Note: the PDK is modified. The flow below ran on ASAP7 with modified .lib files, in which the cells' delays, pin capacitances and power were randomly rescaled. The results are therefore not those of the original ASAP7. The other PDK files (.lef, .gds, wire RC) are unchanged.

==> config.mk <==
export PLATFORM = asap7
export DESIGN_NAME = wb_stage
export DESIGN_NICKNAME = d
export VERILOG_FILES = /design/src/rtl/wb_stage.sv
export SDC_FILE = /design/constraint.sdc
export NUM_CORES = 1
export LEC_CHECK = 0
export ABC_AREA = 1
export BUFFER_PORTS_ARGS = -buffer_cell BUFx2_ASAP7_75t_R
export CORE_MARGIN = 1
export CORE_UTILIZATION = 35
export CORNER = WC
export CTS_CLUSTER_SIZE = 40
export DETAILED_ROUTE_END_ITERATION = 7
export PLACE_DENSITY = 0.65
export SYNTH_ARGS = -nofsm -noshare
export SYNTH_HDL_FRONTEND = slang
export SYNTH_SLANG_ARGS = --single-unit
export WC_NLDM_LIB_FILES = /design/modified/asap7sc7p5t_AO_RVT_SS_nldm_211120.lib /design/modified/asap7sc7p5t_INVBUF_RVT_SS_nldm_220122.lib /design/modified/asap7sc7p5t_OA_RVT_SS_nldm_211120.lib /design/modified/asap7sc7p5t_SIMPLE_RVT_SS_nldm_211120.lib /design/modified/asap7sc7p5t_SEQ_RVT_SS_nldm_220123.lib
==> constraint.sdc <==
# times in ps, capacitances in fF
create_clock -name clk -period 1320 [get_ports clk]
set_clock_uncertainty 5 [all_clocks]
set_input_delay 66 -clock clk [delete_from_list [all_inputs] [get_ports clk]]
set_output_delay 66 -clock clk [all_outputs]
set_load 0.5 [all_outputs]
==> src/rtl/wb_stage.sv <==
// wb_stage: MEM/WB stage driving the register-file write port; optional bypass copy under WB_BYPASS_EN
module wb_stage #(
   parameter int DW    = 32,
   parameter int CNT_W = 32
) (
   input  logic             clk,
   input  logic             rst,
   input  logic             mem_valid,
   output logic             mem_ready,
   input  logic             wb_hold,
   input  logic             flush,
   input  logic [4:0]       mem_dest,
   input  logic             mem_regwrite,
   input  logic             mem_memtoreg,
   input  logic             mem_link,
   input  logic [1:0]       load_size,
   input  logic             load_unsigned,
   input  logic [DW-1:0]    alu_result,
   input  logic [DW-1:0]    load_data,
   input  logic [DW-1:0]    pc_plus4,
   output logic [4:0]       write_reg,
   output logic [DW-1:0]    write_data,
   output logic             RegWrite,
   output logic             fwd_valid,
   output logic [4:0]       fwd_reg,
   output logic [DW-1:0]    fwd_data,
   output logic [CNT_W-1:0] retired_count
);
   logic          accept;
   logic [7:0]    lb;
   logic [15:0]   lh;
   logic [DW-1:0] load_val;
   logic [DW-1:0] result;
   assign mem_ready = !wb_hold;
   assign accept    = mem_valid && !wb_hold && !flush;
   // big-endian lane extraction and extension, then link > load > ALU select
   always_comb begin
      lb = alu_result[1:0] == 2'd0 ? load_data[31:24] :
           alu_result[1:0] == 2'd1 ? load_data[23:16] :
           alu_result[1:0] == 2'd2 ? load_data[15:8]  : load_data[7:0];
      lh = alu_result[1] ? load_data[15:0] : load_data[31:16];
      load_val = load_size == 2'b10 ? {{(DW-8){~load_unsigned & lb[7]}}, lb} :
                 load_size == 2'b01 ? {{(DW-16){~load_unsigned & lh[15]}}, lh} : load_data;
      result = mem_link ? pc_plus4 + DW'(4) : mem_memtoreg ? load_val : alu_result;
   end
   // one-shot write strobe; address/data captured on every accepted beat and held otherwise
   always_ff @(posedge clk or negedge rst) begin
      if (!rst) begin
         RegWrite      <= 1'b0;
         write_reg     <= '0;
         write_data    <= '0;
         retired_count <= '0;
      end else begin
         RegWrite <= accept && mem_regwrite && mem_dest != 5'd0;
         if (accept) begin
            write_reg     <= mem_dest;
            write_data    <= result;
            retired_count <= retired_count + 1'b1;
         end
      end
   end
`ifdef WB_BYPASS_EN
   // bypass registers load on the same edge as the write port and mirror it
   always_ff @(posedge clk or negedge rst) begin
      if (!rst) begin
         fwd_valid <= 1'b0;
         fwd_reg   <= '0;
         fwd_data  <= '0;
      end else begin
         fwd_valid <= accept && mem_regwrite && mem_dest != 5'd0;
         if (accept) begin
            fwd_reg  <= mem_dest;
            fwd_data <= result;
         end
      end
   end
`else
   assign fwd_valid = 1'b0;
   assign fwd_reg   = '0;
   assign fwd_data  = '0;
`endif
endmodule

==> asap7_excerpts/config.mk <==
# Some lines of asap7/config.mk
# The design's config.mk overrides what is set with ?=.
export DONT_USE_CELLS          = *x1p*_ASAP7* *xp*_ASAP7*
export DONT_USE_CELLS          += SDF* ICG*
export PLACE_DENSITY ?= 0.60
export MIN_ROUTING_LAYER       ?= M2
export MIN_CLK_ROUTING_LAYER   ?= M4
export MAX_ROUTING_LAYER       ?= M7
==> asap7_excerpts/tech.lef <==
# Some lines of asap7/lef/asap7_tech_1x_201209.lef
LAYER M1
  TYPE ROUTING ;
  DIRECTION VERTICAL ;
  PITCH 0.036 ;
  WIDTH 0.018 ;
END M1
LAYER M2
  TYPE ROUTING ;
  DIRECTION HORIZONTAL ;
  WIDTH 0.018 ;
  PITCH 0.045 0.036 ;
END M2
LAYER M3
  TYPE ROUTING ;
  DIRECTION VERTICAL ;
  PITCH 0.036 ;
  WIDTH 0.018 ;
END M3
LAYER M4
  TYPE ROUTING ;
  DIRECTION HORIZONTAL ;
  PITCH 0.048 ;
  WIDTH 0.024 ;
END M4
LAYER M5
  TYPE ROUTING ;
  DIRECTION VERTICAL ;
  PITCH 0.048 ;
  WIDTH 0.024 ;
END M5
LAYER M6
  TYPE ROUTING ;
  DIRECTION HORIZONTAL ;
  PITCH 0.064 ;
  WIDTH 0.032 ;
END M6
LAYER M7
  TYPE ROUTING ;
  DIRECTION VERTICAL ;
  PITCH 0.064 ;
  WIDTH 0.032 ;
  TYPE ROUTING ;
  DIRECTION VERTICAL ;
END M7
# Some lines of asap7/lef/asap7sc7p5t_28_R_1x_220121a.lef
SITE asap7sc7p5t
  CLASS CORE ;
  SIZE 0.054 BY 0.270 ;
END asap7sc7p5t
==> asap7_excerpts/setRC.tcl <==
# Some lines of asap7/setRC.tcl
# kohm/um and fF/um, for estimates until the routed wires are extracted.
set_layer_rc -layer M2 -resistance 4.62311E-02 -capacitance 1.84542E-01
set_layer_rc -layer M3 -resistance 3.63251E-02 -capacitance 1.53955E-01
set_layer_rc -layer M4 -resistance 2.03083E-02 -capacitance 1.89434E-01
set_layer_rc -layer M5 -resistance 1.93005E-02 -capacitance 1.71593E-01
set_layer_rc -layer M6 -resistance 1.18619E-02 -capacitance 1.76146E-01
set_layer_rc -layer M7 -resistance 1.25311E-02 -capacitance 1.47030E-01
set_wire_rc -signal -resistance 3.23151E-02 -capacitance 1.73323E-01
set_wire_rc -clock -resistance 5.13971E-02 -capacitance 1.44549E-01
==> asap7_excerpts/modified/cells.lib <==
/* modified .lib (not the original values) */
/* Excerpt of the modified library that the flow read. It holds, for a selection of cell families,
   the type with the most instances after synthesis (run 1). It also covers part of the worst setup
   path after synthesis (run 1). Delay tables are given for some arcs of that path, cut to the rows
   and columns near its slews and loads. Of an arc's conditions, only those that set its delay on
   the path are kept. Further tables are examples, with their first few index points only. All files
   have the units and conditions of the first. Everything else is left out. */
/* /design/modified/asap7sc7p5t_AO_RVT_SS_nldm_211120.lib (modified) */
library (asap7sc7p5t_AO_RVT_SS_nldm_211120) {
  delay_model : table_lookup;
  capacitive_load_unit (1,ff);
  leakage_power_unit : "1pW";
  time_unit : "1ps";
  voltage_unit : "1V";
  input_threshold_pct_fall : 50;
  input_threshold_pct_rise : 50;
  nom_voltage : 0.63;
  output_threshold_pct_fall : 50;
  output_threshold_pct_rise : 50;
  slew_lower_threshold_pct_fall : 10;
  slew_lower_threshold_pct_rise : 10;
  slew_upper_threshold_pct_fall : 90;
  slew_upper_threshold_pct_rise : 90;
  lu_table_template (delay_template_7x7_x1) {
    variable_1 : input_net_transition;
    variable_2 : total_output_net_capacitance;
  }
  cell (AO21x1_ASAP7_75t_R) {
    area : 0.08748;
    leakage_power () {
      value : 1547.7;
    }
    pin (Y) {
      direction : output;
      function : "(A1 * A2) + (B)";
      timing () {
        related_pin : "A1";
        timing_sense : positive_unate;
        timing_type : combinational;
        cell_rise (delay_template_7x7_x1) {
          index_1 ("5, 10, 20");
          index_2 ("0.72, 1.44");
          values ( \
            "39.9846, 48.493", \
            "42.0307, 50.5442", \
            "45.9882, 54.4461" \
          );
        }
      }
    }
    pin (A1) {
      direction : input;
      capacitance : 0.586537;
      rise_capacitance : 0.586537;
      fall_capacitance : 0.578048;
    }
    pin (A2) {
      direction : input;
      capacitance : 0.602207;
      rise_capacitance : 0.601936;
      fall_capacitance : 0.602207;
    }
    pin (B) {
      direction : input;
      capacitance : 0.603221;
      rise_capacitance : 0.598889;
      fall_capacitance : 0.603221;
    }
  }
}
/* /design/modified/asap7sc7p5t_INVBUF_RVT_SS_nldm_220122.lib (modified) */
library (asap7sc7p5t_INVBUF_RVT_SS_nldm_211120) {
  lu_table_template (delay_template_7x7_x1) {
    variable_1 : input_net_transition;
    variable_2 : total_output_net_capacitance;
  }
  cell (BUFx2_ASAP7_75t_R) {
    area : 0.0729;
    leakage_power () {
      value : 1433.28;
    }
    pin (Y) {
      direction : output;
      function : "A";
      timing () {
        related_pin : "A";
        timing_sense : positive_unate;
        timing_type : combinational;
        cell_rise (delay_template_7x7_x1) {
          index_1 ("5, 10");
          index_2 ("1.44, 2.88");
          values ( \
            "32.7055, 39.8044", \
            "35.2476, 42.3783" \
          );
        }
      }
    }
    pin (A) {
      direction : input;
      capacitance : 0.57741;
      rise_capacitance : 0.57741;
      fall_capacitance : 0.577267;
    }
  }
  cell (INVx1_ASAP7_75t_R) {
    area : 0.04374;
    leakage_power () {
      value : 367.722;
    }
    pin (Y) {
      direction : output;
      function : "!A";
    }
    pin (A) {
      direction : input;
      capacitance : 0.671369;
      rise_capacitance : 0.671369;
      fall_capacitance : 0.67061;
    }
  }
  cell (INVx2_ASAP7_75t_R) {
    area : 0.05832;
    pin (Y) {
      direction : output;
      function : "!A";
      timing () {
        related_pin : "A";
        timing_sense : negative_unate;
        timing_type : combinational;
        cell_fall (delay_template_7x7_x1) {
          index_1 ("40, 80");
          index_2 ("1.44, 2.88");
          values ( \
            "23.2387, 31.0523", \
            "31.3706, 42.474" \
          );
        }
      }
    }
    pin (A) {
      direction : input;
      capacitance : 1.28686;
      rise_capacitance : 1.28686;
      fall_capacitance : 1.28487;
    }
  }
}
/* /design/modified/asap7sc7p5t_OA_RVT_SS_nldm_211120.lib (modified) */
library (asap7sc7p5t_OA_RVT_SS_nldm_211120) {
  lu_table_template (delay_template_7x7_x1) {
    variable_1 : input_net_transition;
    variable_2 : total_output_net_capacitance;
  }
  power_lut_template (power_template_7x7_x1) {
    variable_1 : input_transition_time;
    variable_2 : total_output_net_capacitance;
  }
  cell (OAI21x1_ASAP7_75t_R) {
    area : 0.11664;
    leakage_power () {
      value : 1145.53;
    }
    pin (Y) {
      direction : output;
      function : "(!A1 * !A2) + (!B)";
      timing () {
        related_pin : "A1";
        timing_sense : negative_unate;
        timing_type : combinational;
        cell_rise (delay_template_7x7_x1) {
          index_1 ("5, 10, 20");
          index_2 ("0.72, 1.44, 2.88");
          values ( \
            "14.961, 19.5904, 28.7071", \
            "16.3577, 20.9651, 30.1474", \
            "19.3529, 23.972, 33.171" \
          );
        }
      }
      internal_power () {
        related_pin : "B";
        when : "(!A1 * A2)";
        rise_power (power_template_7x7_x1) {
          index_1 ("5, 10, 20");
          index_2 ("0.72, 1.44, 2.88");
          values ( \
            "0.385263, 0.390084, 0.394313", \
            "0.378415, 0.383225, 0.390045", \
            "0.36918, 0.37566, 0.380205" \
          );
        }
      }
    }
    pin (A1) {
      direction : input;
      capacitance : 0.884286;
      rise_capacitance : 0.884286;
      fall_capacitance : 0.875893;
    }
    pin (A2) {
      direction : input;
      capacitance : 0.751956;
      rise_capacitance : 0.751956;
      fall_capacitance : 0.750349;
    }
    pin (B) {
      direction : input;
      capacitance : 1.0041;
      rise_capacitance : 1.00331;
      fall_capacitance : 1.0041;
    }
  }
}
/* /design/modified/asap7sc7p5t_SIMPLE_RVT_SS_nldm_211120.lib (modified) */
library (asap7sc7p5t_SIMPLE_RVT_SS_nldm_211120) {
  lu_table_template (delay_template_7x7_x1) {
    variable_1 : input_net_transition;
    variable_2 : total_output_net_capacitance;
  }
  power_lut_template (power_template_7x7_x1) {
    variable_1 : input_transition_time;
    variable_2 : total_output_net_capacitance;
  }
  cell (AND2x2_ASAP7_75t_R) {
    area : 0.08748;
    leakage_power () {
      value : 1851.94;
    }
    pin (Y) {
      direction : output;
      function : "(A * B)";
      timing () {
        related_pin : "A";
        timing_sense : positive_unate;
        timing_type : combinational;
        cell_rise (delay_template_7x7_x1) {
          index_1 ("5, 10, 20");
          index_2 ("1.44, 2.88");
          values ( \
            "37.3977, 44.8964", \
            "39.2823, 46.7772", \
            "42.7444, 50.216" \
          );
        }
      }
    }
    pin (A) {
      direction : input;
      capacitance : 0.366947;
      rise_capacitance : 0.366947;
      fall_capacitance : 0.358466;
    }
    pin (B) {
      direction : input;
      capacitance : 0.402118;
      rise_capacitance : 0.401708;
      fall_capacitance : 0.402118;
    }
  }
  cell (NAND2x1_ASAP7_75t_R) {
    area : 0.08748;
    leakage_power () {
      value : 958.706;
    }
    pin (Y) {
      direction : output;
      function : "(!A) + (!B)";
      timing () {
        related_pin : "A";
        timing_sense : negative_unate;
        timing_type : combinational;
        cell_rise (delay_template_7x7_x1) {
          index_1 ("40, 80, 160");
          index_2 ("1.44, 2.88, 5.76");
          values ( \
            "43.2821, 56.0161, 80.2692", \
            "58.5465, 74.91, 100.665", \
            "79.6689, 101.919, 136.866" \
          );
        }
      }
      timing () {
        related_pin : "B";
        timing_sense : negative_unate;
        timing_type : combinational;
        cell_rise (delay_template_7x7_x1) {
          index_1 ("40, 80");
          index_2 ("1.44, 2.88, 5.76");
          values ( \
            "39.0856, 52.1659, 76.9116", \
            "52.2852, 69.9919, 96.8031" \
          );
        }
      }
      internal_power () {
        related_pin : "B";
        rise_power (power_template_7x7_x1) {
          index_1 ("5, 10, 20");
          index_2 ("0.72, 1.44, 2.88");
          values ( \
            "0.230703, 0.237919, 0.243168", \
            "0.221228, 0.230263, 0.236521", \
            "0.21387, 0.218744, 0.227867" \
          );
        }
      }
    }
    pin (A) {
      direction : input;
      capacitance : 0.869405;
      rise_capacitance : 0.869405;
      fall_capacitance : 0.838875;
    }
    pin (B) {
      direction : input;
      capacitance : 0.868977;
      rise_capacitance : 0.868891;
      fall_capacitance : 0.868977;
    }
  }
  cell (NAND3x1_ASAP7_75t_R) {
    area : 0.16038;
    pin (Y) {
      direction : output;
      function : "(!A) + (!B) + (!C)";
      timing () {
        related_pin : "A";
        timing_sense : negative_unate;
        timing_type : combinational;
        cell_rise (delay_template_7x7_x1) {
          index_1 ("20, 40, 80");
          index_2 ("1.44, 2.88");
          values ( \
            "32.2935, 45.213", \
            "41.7288, 54.6567", \
            "55.8083, 72.9812" \
          );
        }
      }
    }
    pin (A) {
      direction : input;
      capacitance : 1.13298;
      rise_capacitance : 1.13195;
      fall_capacitance : 1.13298;
    }
    pin (B) {
      direction : input;
      capacitance : 1.10084;
      rise_capacitance : 1.10084;
      fall_capacitance : 1.05962;
    }
    pin (C) {
      direction : input;
      capacitance : 1.05212;
      rise_capacitance : 1.05212;
      fall_capacitance : 1.00283;
    }
  }
  cell (NOR2x1_ASAP7_75t_R) {
    area : 0.08748;
    leakage_power () {
      value : 879.144;
    }
    pin (Y) {
      direction : output;
      function : "(!A * !B)";
      timing () {
        related_pin : "B";
        timing_sense : negative_unate;
        timing_type : combinational;
        cell_fall (delay_template_7x7_x1) {
          index_1 ("40, 80");
          index_2 ("0.72, 1.44, 2.88");
          values ( \
            "29.2487, 36.6384, 48.1802", \
            "39.6093, 50.0134, 65.8522" \
          );
        }
      }
    }
    pin (A) {
      direction : input;
      capacitance : 0.996617;
      rise_capacitance : 0.967878;
      fall_capacitance : 0.996617;
    }
    pin (B) {
      direction : input;
      capacitance : 1.01299;
      rise_capacitance : 1.01299;
      fall_capacitance : 1.01117;
    }
  }
  cell (OR4x1_ASAP7_75t_R) {
    area : 0.10206;
    leakage_power () {
      value : 1063.94;
    }
    pin (Y) {
      direction : output;
      function : "(A) + (B) + (C) + (D)";
      timing () {
        related_pin : "A";
        timing_sense : positive_unate;
        timing_type : combinational;
        cell_rise (delay_template_7x7_x1) {
          index_1 ("5, 10");
          index_2 ("0.72, 1.44, 2.88");
          values ( \
            "23.7798, 29.7995, 41.3317", \
            "26.0915, 32.1122, 43.7073" \
          );
        }
      }
    }
    pin (A) {
      direction : input;
      capacitance : 0.587227;
      rise_capacitance : 0.587227;
      fall_capacitance : 0.58424;
    }
    pin (B) {
      direction : input;
      capacitance : 0.540473;
      rise_capacitance : 0.53369;
      fall_capacitance : 0.540473;
    }
    pin (C) {
      direction : input;
      capacitance : 0.536204;
      rise_capacitance : 0.527824;
      fall_capacitance : 0.536204;
    }
    pin (D) {
      direction : input;
      capacitance : 0.556443;
      rise_capacitance : 0.546208;
      fall_capacitance : 0.556443;
    }
  }
  cell (TIEHIx1_ASAP7_75t_R) {
    area : 0.04374;
    leakage_power () {
      value : 0.84639;
    }
    pin (H) {
      direction : output;
      function : "1";
    }
  }
  cell (XOR2x2_ASAP7_75t_R) {
    area : 0.16038;
    leakage_power () {
      value : 3225.7;
    }
    pin (Y) {
      direction : output;
      function : "(A * !B) + (!A * B)";
      timing () {
        related_pin : "A";
        timing_sense : negative_unate;
        timing_type : combinational;
        when : "B";
        cell_rise (delay_template_7x7_x1) {
          index_1 ("20, 40, 80");
          index_2 ("1.44, 2.88");
          values ( \
            "51.462, 57.3363", \
            "57.4764, 63.3434", \
            "66.2392, 72.1018" \
          );
        }
      }
    }
    pin (A) {
      direction : input;
      capacitance : 0.931981;
      rise_capacitance : 0.861858;
      fall_capacitance : 0.931981;
    }
    pin (B) {
      direction : input;
      capacitance : 0.991272;
      rise_capacitance : 0.991272;
      fall_capacitance : 0.982467;
    }
  }
}
/* /design/modified/asap7sc7p5t_SEQ_RVT_SS_nldm_220123.lib (modified) */
library (asap7sc7p5t_SEQ_RVT_SS_nldm_220123) {
  lu_table_template (delay_template_7x7) {
    variable_1 : input_net_transition;
    variable_2 : total_output_net_capacitance;
  }
  power_lut_template (passive_power_template_7x1) {
    variable_1 : input_transition_time;
  }
  cell (DFFASRHQNx1_ASAP7_75t_R) {
    area : 0.37908;
    leakage_power () {
      value : 3643.99;
    }
    pin (QN) {
      direction : output;
      function : "IQN";
      timing () {
        related_pin : "CLK";
        timing_sense : non_unate;
        timing_type : rising_edge;
        cell_rise (delay_template_7x7) {
          index_1 ("5, 10, 20");
          index_2 ("2.88, 5.76");
          values ( \
            "140.685, 173.042", \
            "143.372, 175.727", \
            "148.777, 181.133" \
          );
        }
      }
    }
    pin (CLK) {
      direction : input;
      capacitance : 0.494739;
      rise_capacitance : 0.494739;
      fall_capacitance : 0.494071;
      internal_power () {
        when : "(!D * !RESETN * !SETN * !QN)";
        rise_power (passive_power_template_7x1) {
          index_1 ("5, 10, 20");
          values ( \
            "0.254722, 0.252835, 0.249847" \
          );
        }
      }
    }
    pin (D) {
      direction : input;
      capacitance : 0.601705;
      rise_capacitance : 0.601705;
      fall_capacitance : 0.59473;
    }
    pin (RESETN) {
      direction : input;
      capacitance : 0.802588;
      rise_capacitance : 0.802588;
      fall_capacitance : 0.799215;
    }
    pin (SETN) {
      direction : input;
      capacitance : 1.17011;
      rise_capacitance : 1.17011;
      fall_capacitance : 1.16953;
    }
    ff (IQN,IQNN) {
      clear : "!SETN";
      clocked_on : "CLK";
      next_state : "!D";
      preset : "!RESETN";
    }
  }
}
The following results are with the modified .lib, not the original.
* Word level (Yosys, flattened, before mapping)
Cells that the tools add are included.
** Word-level totals
- Bits of input ports :: 112
- Bits in read-only memories :: 0
- Flip-flop bits (word level) :: 70
- Latch bits :: 0
- Output and inout port bits :: 109
- Bits in writable memories :: 0
- Logic and storage cells :: 29
- Memories :: 0
** Cells by class
- Multiplexer cells :: 8
- Shift-type cells :: 0
- Bitwise operators :: 3
- $add $sub $neg :: 2
- $mul :: 0
- $lt $le $gt $ge :: 0
- Eq/ne operators :: 4
- Reductions and logical operators :: 8
- Divide/modulo/power cells :: 0
** Operators by type and width (number)
- $mux W32 :: 4
- $add A32 B1 Y32 const B :: 1
- $add A32 B3 Y32 const B :: 1
- $mux W8 :: 3
- $mux W16 :: 1
- $reduce_bool A5 Y1 :: 1
- $eq A2 B1 Y1 const B :: 2
- $eq A2 B2 Y1 const B :: 2
- $logic_and A1 B1 Y1 :: 4
- $and A1 B1 Y1 :: 2
- $logic_not A1 Y1 :: 2
- $logic_not A2 Y1 :: 1
- $not A1 Y1 :: 1

* Depth between registers and ports, before layout
Gate-level depths: netlist (run 1).
- Depth after elaboration :: 8
- Gate-level depth with buffers :: 12
- Depth with buffers taken out :: 10

* Worst setup path before layout (run 1)
Ideal clock, no wire load.
- Path type :: register to register
- From :: register retired_count[8]
- To :: register retired_count[26]
- Arrival time :: 539.5 ps
- Buffers on the path :: 0
- Cell stages (with the launch flop) :: 9
- Data required time :: 1264.8 ps
- Period minus slack after synthesis :: 594.6 ps
- Path slack :: 725.4 ps
- Setup time :: 50.2 ps
- Cells stage by stage :: DFFASRHQNx1 -> NOR2x2 -> NAND2x1 -> NOR2x1 -> NAND2x1 -> INVx2 -> NAND3x1 -> NOR2x1 -> XOR2x2
** Between the ends
- Word-level cells in the longest chain between the ends :: 1
** Ends and longest elaborated chain
- start: declaration :: line 27 : output logic [CNT_W-1:0] retired_count
- start signal: assignment :: line 58 : retired_count <= retired_count + 1'b1;
- $add A32 B1 Y32 :: line 58
No other way between the ends.
A chain may end at the register's enable or synchronous reset.

* Worst setup path after layout (run 1)
Ends and elaborated chain as after synthesis.

* Cells and area after synthesis (run 1), for the excerpt's cell types
** Instances and area
- INVx1 :: number 217, area 9.492 µm²
- OAI21x1 :: number 165, area 19.246 µm²
- NAND2x1 :: number 111, area 9.710 µm²
- NOR2x1 :: number 71, area 6.211 µm²
- DFFASRHQNx1 :: number 70, area 26.536 µm²
- BUFx2 :: number 60, area 4.374 µm²
- XOR2x2 :: number 42, area 6.736 µm²
- AND2x2 :: number 31, area 2.712 µm²
- AO21x1 :: number 31, area 2.712 µm²
- OR4x1 :: number 15, area 1.531 µm²
- NAND3x1 :: number 10, area 1.604 µm²
- INVx2 :: number 5, area 0.292 µm²
- TIEHIx1 :: number 1, area 0.044 µm²
- types not in the excerpt (20) :: number 131, area 14.988 µm²
- all cells :: number 960, area 106.186 µm²

* Cell delays on the worst setup path before layout (run 1)
Ideal clock, no wire load.
** Start of the path
- Path type :: register to register
- Launch clock arrival :: 0.0 ps
** Arcs
- DFFASRHQNx1 :: arc CLK to QN, transitions rise to rise, slew at the input 0.0 ps, fanout 3, output load 3.53 fF, arc delay 145.3 ps, arrival at the output 145.3 ps
- NOR2x2 :: arc A to Y, transitions rise to fall, slew at the input 102.8 ps, fanout 7, output load 4.25 fF, arc delay 68.8 ps, arrival at the output 214.1 ps
- NAND2x1 :: arc A to Y, transitions fall to rise, slew at the input 70.0 ps, fanout 2, output load 1.98 fF, arc delay 60.6 ps, arrival at the output 274.6 ps
- NOR2x1 :: arc B to Y, transitions rise to fall, slew at the input 68.9 ps, fanout 2, output load 1.28 fF, arc delay 44.2 ps, arrival at the output 318.8 ps
- NAND2x1 :: arc B to Y, transitions fall to rise, slew at the input 46.2 ps, fanout 2, output load 2.25 fF, arc delay 48.9 ps, arrival at the output 367.8 ps
- INVx2 :: arc A to Y, transitions rise to fall, slew at the input 63.9 ps, fanout 3, output load 2.46 fF, arc delay 35.0 ps, arrival at the output 402.7 ps
- NAND3x1 :: arc A to Y, transitions fall to rise, slew at the input 36.8 ps, fanout 2, output load 1.87 fF, arc delay 44.1 ps, arrival at the output 446.8 ps
- NOR2x1 :: arc B to Y, transitions rise to fall, slew at the input 67.5 ps, fanout 1, output load 0.93 fF, arc delay 39.2 ps, arrival at the output 486.0 ps
- XOR2x2 :: arc A to Y, transitions fall to rise, slew at the input 38.0 ps, fanout 1, output load 0.60 fF, arc delay 53.5 ps, arrival at the output 539.5 ps
** End of the path
- Arrival time :: 539.5 ps
- Data required time :: 1264.8 ps
- Path slack :: 725.4 ps

The following results are with the modified .lib, not the original.
==> flow_metrics.py, run 1 <==
metrics = {
    "cells_and_area": {
        "seqCellArea_um2": 26.5,
        "antenna-diode-count": 0,
        "multiInputGateArea_um2": 63.2,
        "final_area_um2": 128,
        "drive_gt1_share_pct": 30.4,
        "nNetsFinal": 1354,
        "final_cells": 1375,
        "syn2layout_area_growth_pct": 20.5,
        "fillers": 1667,
    },
    "hold_path": {
        "hold_class": "primary input to register",
        "holdPathEnd": "write_data[8]",
        "whs_path_depth": 7,
        "min_from": "alu_result[8]",
    },
    "status": {
        "status": "completed",
    },
    "logic_synthesis": {
        "synthCells": 960,
        "yosysWarnings": 1,
        "syn_area_um2": 106,
        "ys_ff_latch": 70,
        "avgSynthCellArea_um2": 0.111,
        "synth_top_area_share_pct": 25.0,
        "synth.area.top_cells": "DFFASRHQNx1 25%, OAI21x1 18%, NAND2x1 9.1%",
        "yosys.area.top_type": "DFFASRHQNx1",
        "yosys.cell_types.count": 33,
        "ys_seq_area_share_pct": 25.0,
    },
    "clock_network": {
        "path_clk_slew_ps": 54,
        "clk_latency_ps": 136,
        "clock_sinks": 70,
        "root_buffer": "BUFx4",
        "cts_tree": "built",
        "numCtsBuffers": 9,
        "h-tree-depth": 3,
        "clockBufferDepth": 2,
    },
    "routing": {
        "drtIter0Drc": 217,
        "drc": 0,
        "wl_per_cell_um": 1.99,
        "antenna_left": 0,
        "vias": 8637,
        "wl_m4_um": 297,
        "dr_wl_m3_um": 1310,
        "viasPerCell": 6.28,
        "firstDrtPassIters": 3,
        "drt-m2-wl_um": 1000,
        "finalWirelength_um": 2730,
    },
    "timing": {
        "fin_crit_sh_pct": 49.6,
        "max_freq_ghz": 1.53,
        "hold_violations": 0,
        "worstMarginPinSlew_ps": 280,
        "fin_crit_ps": 654,
        "setup_tns_ps": 0,
        "final_max_slew_viol_count": 0,
        "rsz0062_at_grt": "no",
        "relSlewSlack_pct": 12.5,
        "holdWs_ps": 4.62,
        "finalSetupViolCount": 0,
    },
    "floorplanning": {
        "fp.dieW_um": 19.4,
        "num_io_pins": 221,
        "num_rows": 64,
        "start_util_pct": 35.3,
        "die_area_um2": 377,
        "die_h_um": 19.4,
        "core_area_um2": 300,
    },
    "placed_design": {
        "port_buffers": 182,
        "gp_congestion": 0.543,
        "dp_hpwl_um": 2270,
        "place_area_um2": 122,
        "dp_cells": 1305,
    },
    "setup_path": {
        "cp-end-kind": "register",
        "path_buf_inv": 1,
        "reg2reg_from": "retired_count[8]",
        "required_ps": 1415,
        "path_cells": "NOR2x2 -> NAND2x1 -> NOR2x1 -> NAND2x1 -> INVx2 -> NAND3x1 -> NOR2x1 -> XOR2x2",
        "startpoint_type": "register",
        "reg2reg_depth": 8,
        "crit_slowest_cell": "DFFASRHQNx1",
        "setup.worst_path.class": "register to register",
        "slowest_delay_ps": 175,
        "crit_family": "simple AND/OR/NAND/NOR gates",
        "worst-path-max-fanout": 7,
        "critPathArrivalTime_ps": 750,
        "r2r_slack_ps": 666,
        "r2r-end": "retired_count[26]",
    },
    "global_route": {
        "overflow": 0,
        "grt_pass1_vias": 7988,
        "grt_pass1_wl_um": 4230,
        "grt_max_degree": 48,
        "grt.total_usage_pct": 8.82,
    },
    "power_and_ir_drop": {
        "power-per-cell-area_nw_per_um2": 1500,
        "irDropWorstVdd_mv": 0.599,
        "total_leakage_power_nw": 946,
    },
    "run": {
        "drv_cap": 0,
    },
}
==> where the power goes <==
part | switching (mW) | internal [mW] | total (mW)
logic | 0.0387 | 0.0450 | 0.0844
registers | 0.00611 | 0.0598 | 0.0660
clock network | 0.0207 | 0.0202 | 0.0410
total | 0.0655 | 0.125 | 0.191
==> worst min-delay path, cell delays in order <==
cell and delay (ps):
BUFx2 34, OAI21x1 17, INVx1 18, OAI21x1 11, INVx1 14, OAI21x1 17
INVx1 14
==> cells by family after synthesis <==
group                  share of synthesized area [%]
other                                         0.0824
AND/OR/NAND/NOR                                 25.7
buffers and inverters                           15.4
XOR/XNOR                                        7.10
flip-flops                                      25.0
AO/OA/AOI/OAI                                   26.7
==> metrics by stage <==
step	util (%)	power, mW	worst slack, ps
2_1_floorplan	-	0.127	725
3_3_place_gp	40.6	0.149	586
3_5_place_dp	40.6	0.150	570
4_1_cts	42.3	0.192	664
5_1_grt	42.6	0.199	637
6_report	42.6	0.191	666
==> repair_timing <==
item / CTS / global route
hold endpoints to repair: 72 / 11
setup buffers: 0 / 0
hold buffers: 43 / 11
==> final cells by class <==
type                    count  area share [%]
clock buffers              13            1.25
tie cells                 108            3.69
multi-input cells         586            49.4
well taps                 128            2.92
clock inverters             3           0.216
repair buffers            244            14.0
flip-flops and latches     70            20.7
inverters                 223            7.78
==> cells in the final DEF (no fill, tap or decap), types with 4 or more instances in the layout <==
cell type,Yosys,routed
AND3x1,24,24
OAI21x1,165,165
OR4x1,15,15
DFFASRHQNx1,70,70
AND4x1,8,8
OR3x1,10,10
XNOR2x2,5,5
TIEHIx1,1,70
OA21x2,17,17
INVx2,5,6
XOR2x2,42,42
BUFx4,0,9
NOR2x1,71,71
INVx1,217,215
OA211x2,4,4
TIELOx1,1,38
NAND2x2,5,5
BUFx2,60,241
OAI22x1,25,25
AO21x1,31,31
NAND3x1,10,10
AND2x2,31,31
NAND2x1,111,111
==> synthesized netlist by cell type <==
library cell / instances
INVx2: 5
BUFx6f: 5
OR5x1: 1
XNOR2x2: 5
NAND3x1: 10
INVx1: 217
OR2x2: 3
TIELOx1: 1
NOR2x2: 3
OA21x2: 17
TIEHIx1: 1
NAND2x1: 111
NOR2x1: 71
OA211x2: 4
BUFx12f: 1
AOI21x1: 3
OAI22x1: 25
NAND2x2: 5
DFFASRHQNx1: 70
AND3x1: 24
BUFx2: 60
BUFx3: 12
NOR3x1: 1
AO21x1: 31
OAI21x1: 165
OR4x1: 15
OR3x1: 10
AND4x1: 8
AND2x2: 31
INVx3: 1
BUFx4f: 1
OA31x2: 1
XOR2x2: 42
==> per-layer routing <==
metal	track usage, %	up-vias	share of wire [%]
M7	0	-	0
M6	0	0	0
M5	2.88	0	4.5
M4	2.88	130	11
M3	17.2	515	48
M2	20.1	4587	37
M1	-	3405	-
==> worst max-delay path by stage <==
stage                     start                 to  slack (ps)  cells after the start
2_1_floorplan  retired_count[8]  retired_count[26]         725                      8
3_3_place_gp      alu_result[0]     write_data[13]         586                     12
3_5_place_dp      alu_result[0]     write_data[14]         570                     12
4_1_cts        retired_count[8]  retired_count[26]         664                      8
5_1_grt        retired_count[8]  retired_count[26]         637                      8
6_report       retired_count[8]  retired_count[26]         666                      8
Power figures use the tool's default switching activity.
==> run 2, diff against run 1 <==
Settings changed: PLACE_DENSITY 0.65 to 0.67.
Clock period 1320 ps to 570 ps, I/O delays scaled along.
The following results are with the modified .lib, not the original.
==> flow_metrics.py, run 2 (synthesis results as in run 1) <==
metrics = {
    "status": {
        "status": "complete, but fails checks",
        "violations": "negative setup slack",
    },
    "global_route": {
        "grt.total_usage_pct": 9.22,
        "overflow": 0,
        "grt_pass1_wl_um": 4460,
        "grt_max_degree": 40,
        "grt_pass1_vias": 8819,
    },
    "timing": {
        "rsz0062_at_grt": "yes",
        "relSlewSlack_pct": 26.8,
        "holdWs_ps": 7.00,
        "finalSetupViolCount": 3,
        "hold_violations": 0,
        "worstMarginPinSlew_ps": 234,
        "max_freq_ghz": 1.75,
        "fin_crit_sh_pct": 100,
        "worst_slack_ps": -1.93,
        "final_max_slew_viol_count": 0,
        "fin_crit_ps": 572,
    },
    "floorplanning": {
        "core_area_um2": 300,
        "die_h_um": 19.4,
        "die_area_um2": 377,
        "start_util_pct": 35.3,
        "fp.dieW_um": 19.4,
        "num_rows": 64,
        "num_io_pins": 221,
    },
    "setup_path": {
        "r2r_slack_ps": -2,
        "startpoint": "retired_count[0]",
        "r2r-end": "retired_count[11]",
        "setup.worst_path.class": "register to register",
        "crit_family": "simple AND/OR/NAND/NOR gates",
        "reg2reg_from": "retired_count[0]",
        "cp_common_cell": "NOR2x1",
        "critPathArrivalTime_ps": 680,
        "crit_slowest_cell": "DFFASRHQNx1",
        "cp-endpoint": "retired_count[11]",
        "path_buf_inv": 1,
        "cp-end-kind": "register",
        "startpoint_type": "register",
        "path_cells": "NOR2x1 -> NAND2x2 -> NOR2x1 -> NAND2x1 -> BUFx3 -> OR3x1 -> XOR2x2",
        "worst-path-max-fanout": 4,
        "reg2reg_depth": 7,
        "required_ps": 678,
        "cp.depth": 7,
        "slowest_delay_ps": 160,
    },
    "routing": {
        "wl_m4_um": 320,
        "viasPerCell": 6.11,
        "vias": 9166,
        "antenna_left": 0,
        "wl_per_cell_um": 1.89,
        "firstDrtPassIters": 3,
        "drc": 0,
        "drtIter0Drc": 126,
        "dr_wl_m3_um": 1370,
        "finalWirelength_um": 2830,
        "drt-m2-wl_um": 1020,
    },
    "power_and_ir_drop": {
        "power-per-cell-area_nw_per_um2": 3420,
        "power_mw": 0.472,
        "irDropWorstVdd_mv": 1.27,
        "total_leakage_power_nw": 1080,
    },
    "clock_network": {
        "numCtsBuffers": 9,
        "clock_sinks": 70,
        "root_buffer": "BUFx4",
        "h-tree-depth": 3,
        "clockBufferDepth": 2,
        "cts_tree": "built",
        "path_clk_slew_ps": 58,
        "clk_latency_ps": 140,
    },
    "cells_and_area": {
        "antenna-diode-count": 0,
        "drive_gt1_share_pct": 37.0,
        "syn2layout_area_growth_pct": 30.0,
        "nNetsFinal": 1478,
        "layout_common_cells": "345 x BUFx2, 213 x INVx1, 165 x OAI21x1",
        "fillers": 1649,
        "mostFrequentLayoutCell": "BUFx2",
    },
    "placed_design": {
        "port_buffers": 182,
        "gp_congestion": 0.547,
        "dp_hpwl_um": 2320,
    },
    "hold_path": {
        "hold_class": "primary input to register",
    },
    "run": {
        "drv_cap": 0,
    },
}
## run 2: changes by cell type in the layout (fill, tap and decap cells not counted), sizes merged
cell | before | now
INV | 226 | 227
CKINVDC | 0 | 1
BUF | 257 | 379
## run 2: where the power goes
| part | internal, mW | switching [mW] |
|---|---|---|
| Sequential | 0.138 | 0.0135 |
| Clock | 0.0458 | 0.0540 |
| Combinational | 0.122 | 0.0972 |
| Total | 0.306 | 0.165 |
## run 2: per-stage QoR
step	cell area (um^2)	std cells	util, %	worst slack [ps]	TNS (ps)
finish	138	1499	45.9	-1.93	-4.57
global route	138	1499	45.9	-25.3	-176
CTS	138	1495	45.8	0.919	0
detailed placement	125	1339	41.6	-3.73	-8.15
global placement	125	1339	41.6	5.30	0
floorplan	111	1066	-	-11.0	-11.0
## run 2: area by class of cell
cell class | count | area [um^2] | share of cell area (%)
multi-input combinational | 586 | 63.2 | 45.8
timing repair buffer | 368 | 27.6 | 20.0
sequential | 70 | 26.5 | 19.2
inverter | 223 | 10.0 | 7.25
tie | 108 | 4.72 | 3.42
tap | 128 | 3.73 | 2.70
clock buffer | 11 | 1.44 | 1.05
clock inverter | 5 | 0.714 | 0.518
## run 2: worst min-delay path by stage
stage                    from                 to  slack (ps)  cells after the start
4_1_cts        alu_result[17]     write_data[17]           1                      8
6_report       alu_result[17]     write_data[17]           7                      8
3_5_place_dp              rst  retired_count[13]          55                      1
2_1_floorplan             rst           RegWrite         -17                      0
3_3_place_gp              rst  retired_count[12]          54                      1
5_1_grt          pc_plus4[22]     write_data[22]           3                      7
## run 2: layer usage
layer	GRT usage (%)	vias to the layer above	part of all wire, %
M5	2.73	0	4.1
M4	2.88	128	11
M2	20.7	4793	36
M6	0	0	0
M1	-	3653	-
M7	0	-	0
M3	18.5	592	48
## run 2: worst min-delay path: stages
cell     delay [ps]
BUFx2            33
OAI21x1          16
INVx1            21
OAI21x1          17
OAI21x1          11
BUFx2            36
INVx1            18
OAI21x1          14
## run 2: timing repair
action / CTS / global route
pin swaps: 9 / 0
endpoints found under the hold margin: 77 / 0
cloned: 0 / 0
setup endpoints to repair: 9 / 18
hold buffers: 131 / 0
setup buffers: 9 / 4
==> run 3, diff against run 2 <==
Settings changed: SETUP_SLACK_MARGIN set to 50.0.
The following results are with the modified .lib, not the original.
==> flow_metrics.py, run 3 (synthesis results as in run 1) <==
metrics = {
    "clock_network": {
        "clk_latency_ps": 136,
        "cts_tree": "built",
        "numCtsBuffers": 9,
        "h-tree-depth": 3,
        "clockBufferDepth": 2,
        "path_clk_slew_ps": 50,
        "clock_sinks": 70,
        "root_buffer": "BUFx4",
    },
    "placed_design": {
        "dp_cells": 1342,
        "gp_congestion": 0.557,
        "port_buffers": 182,
        "dp_hpwl_um": 2280,
        "dp_slack_ps": -6.28,
    },
    "cells_and_area": {
        "antenna-diode-count": 0,
        "syn2layout_area_growth_pct": 29.5,
        "drive_gt1_share_pct": 37.0,
        "final_cells": 1492,
        "nNetsFinal": 1471,
        "layout_common_cells": "335 x BUFx2, 212 x INVx1, 165 x OAI21x1",
        "mostFrequentLayoutCell": "BUFx2",
        "fillers": 1600,
    },
    "power_and_ir_drop": {
        "power_mw": 0.464,
        "total_leakage_power_nw": 1080,
        "irDropWorstVdd_mv": 1.01,
        "power-per-cell-area_nw_per_um2": 3370,
    },
    "routing": {
        "wl_per_cell_um": 1.87,
        "dr_wl_m3_um": 1340,
        "viasPerCell": 6.15,
        "wl_m4_um": 331,
        "vias": 9172,
        "drtIter0Drc": 152,
        "finalWirelength_um": 2800,
        "firstDrtPassIters": 4,
        "drc": 0,
        "antenna_left": 0,
        "drt-m2-wl_um": 1010,
    },
    "timing": {
        "relSlewSlack_pct": 26.1,
        "holdWs_ps": 8.61,
        "finalSetupViolCount": 5,
        "rsz0062_at_grt": "yes",
        "fin_crit_sh_pct": 101,
        "hold_violations": 0,
        "max_freq_ghz": 1.74,
        "worstMarginPinSlew_ps": 237,
        "setup_tns_ps": -10.2,
        "worst_slack_ps": -4.43,
        "fin_crit_ps": 574,
        "final_max_slew_viol_count": 0,
    },
    "setup_path": {
        "r2r-end": "retired_count[11]",
        "reg2reg_depth": 7,
        "r2r_slack_ps": -4,
        "setup.worst_path.class": "register to register",
        "reg2reg_from": "retired_count[4]",
        "cp-end-kind": "register",
        "worst-path-max-fanout": 4,
        "startpoint_type": "register",
        "required_ps": 670,
        "critPathArrivalTime_ps": 674,
    },
    "global_route": {
        "grt_max_degree": 54,
        "grt.total_usage_pct": 9.02,
        "grt_pass1_vias": 8691,
        "overflow": 0,
        "grt_pass1_wl_um": 4360,
    },
    "status": {
        "violations": "negative setup slack",
        "status": "complete, but fails checks",
    },
    "hold_path": {
        "holdPathEnd": "write_data[18]",
        "hold_class": "primary input to register",
        "min_from": "alu_result[18]",
        "whs_path_depth": 8,
    },
    "floorplanning": {
        "die_h_um": 19.4,
        "fp.dieW_um": 19.4,
        "core_area_um2": 300,
        "die_area_um2": 377,
        "start_util_pct": 35.3,
        "num_rows": 64,
        "num_io_pins": 221,
    },
    "run": {
        "drv_cap": 0,
    },
}
## run 3: routing by layer
layer / track usage (%) / up-vias / part of all wire (%)
M1: - / 3639 / -
M2: 19.9 / 4811 / 36
M4: 3.55 / 119 / 12
M6: 0 / 0 / 0
M3: 18.1 / 603 / 48
M5: 2.42 / 0 / 4.1
M7: 0 / - / 0
## run 3: report_power, final
part	internal, mW	switching [mW]
Sequential	0.138	0.0133
Combinational	0.119	0.0964
Clock	0.0488	0.0468
Total	0.306	0.156
## run 3: layout make-up
cell class / instances / area (um^2) / share of cell area (%)
inverter: 223 / 10.0 / 7.30
multi-input combinational: 586 / 63.4 / 46.1
timing repair buffer: 361 / 27.1 / 19.7
clock inverter: 3 / 0.233 / 0.170
sequential: 70 / 26.5 / 19.3
clock buffer: 13 / 1.69 / 1.23
tap: 128 / 3.73 / 2.71
tie: 108 / 4.72 / 3.44
## run 3: how the worst max path moves through the flow
stage                             end             start  slack [ps]  cells past startpoint
global placement    retired_count[26]  retired_count[4]           3                      8
finish              retired_count[11]  retired_count[4]          -4                      7
detailed placement  retired_count[16]  retired_count[0]          -6                      7
global route        retired_count[31]  retired_count[0]         -27                      7
CTS                 retired_count[31]  retired_count[0]           4                      7
floorplan           retired_count[26]  retired_count[8]         -10                      8
## run 3: through the flow
stage               utilization [%]  cell area [um^2]
global route                   45.8               137
floorplan                         -               111
detailed placement             41.7               125
finish                         45.8               137
CTS                            45.4               137
global placement               41.7               125
## run 3: critical path, cell delays in order, from the launching register on
cell	delay, ps
DFFASRHQNx1	156
NOR2x1	61
NAND2x2	52
NOR2x1	48
NAND2x1	38
BUFx3	69
OR3x1	63
XOR2x2	53
## run 3: what timing repair did
action,CTS,global route
setup buffers,10,4
hold endpoints to repair,91,6
hold buffers,114,6
pin swaps,13,3
setup endpoints to repair,22,30
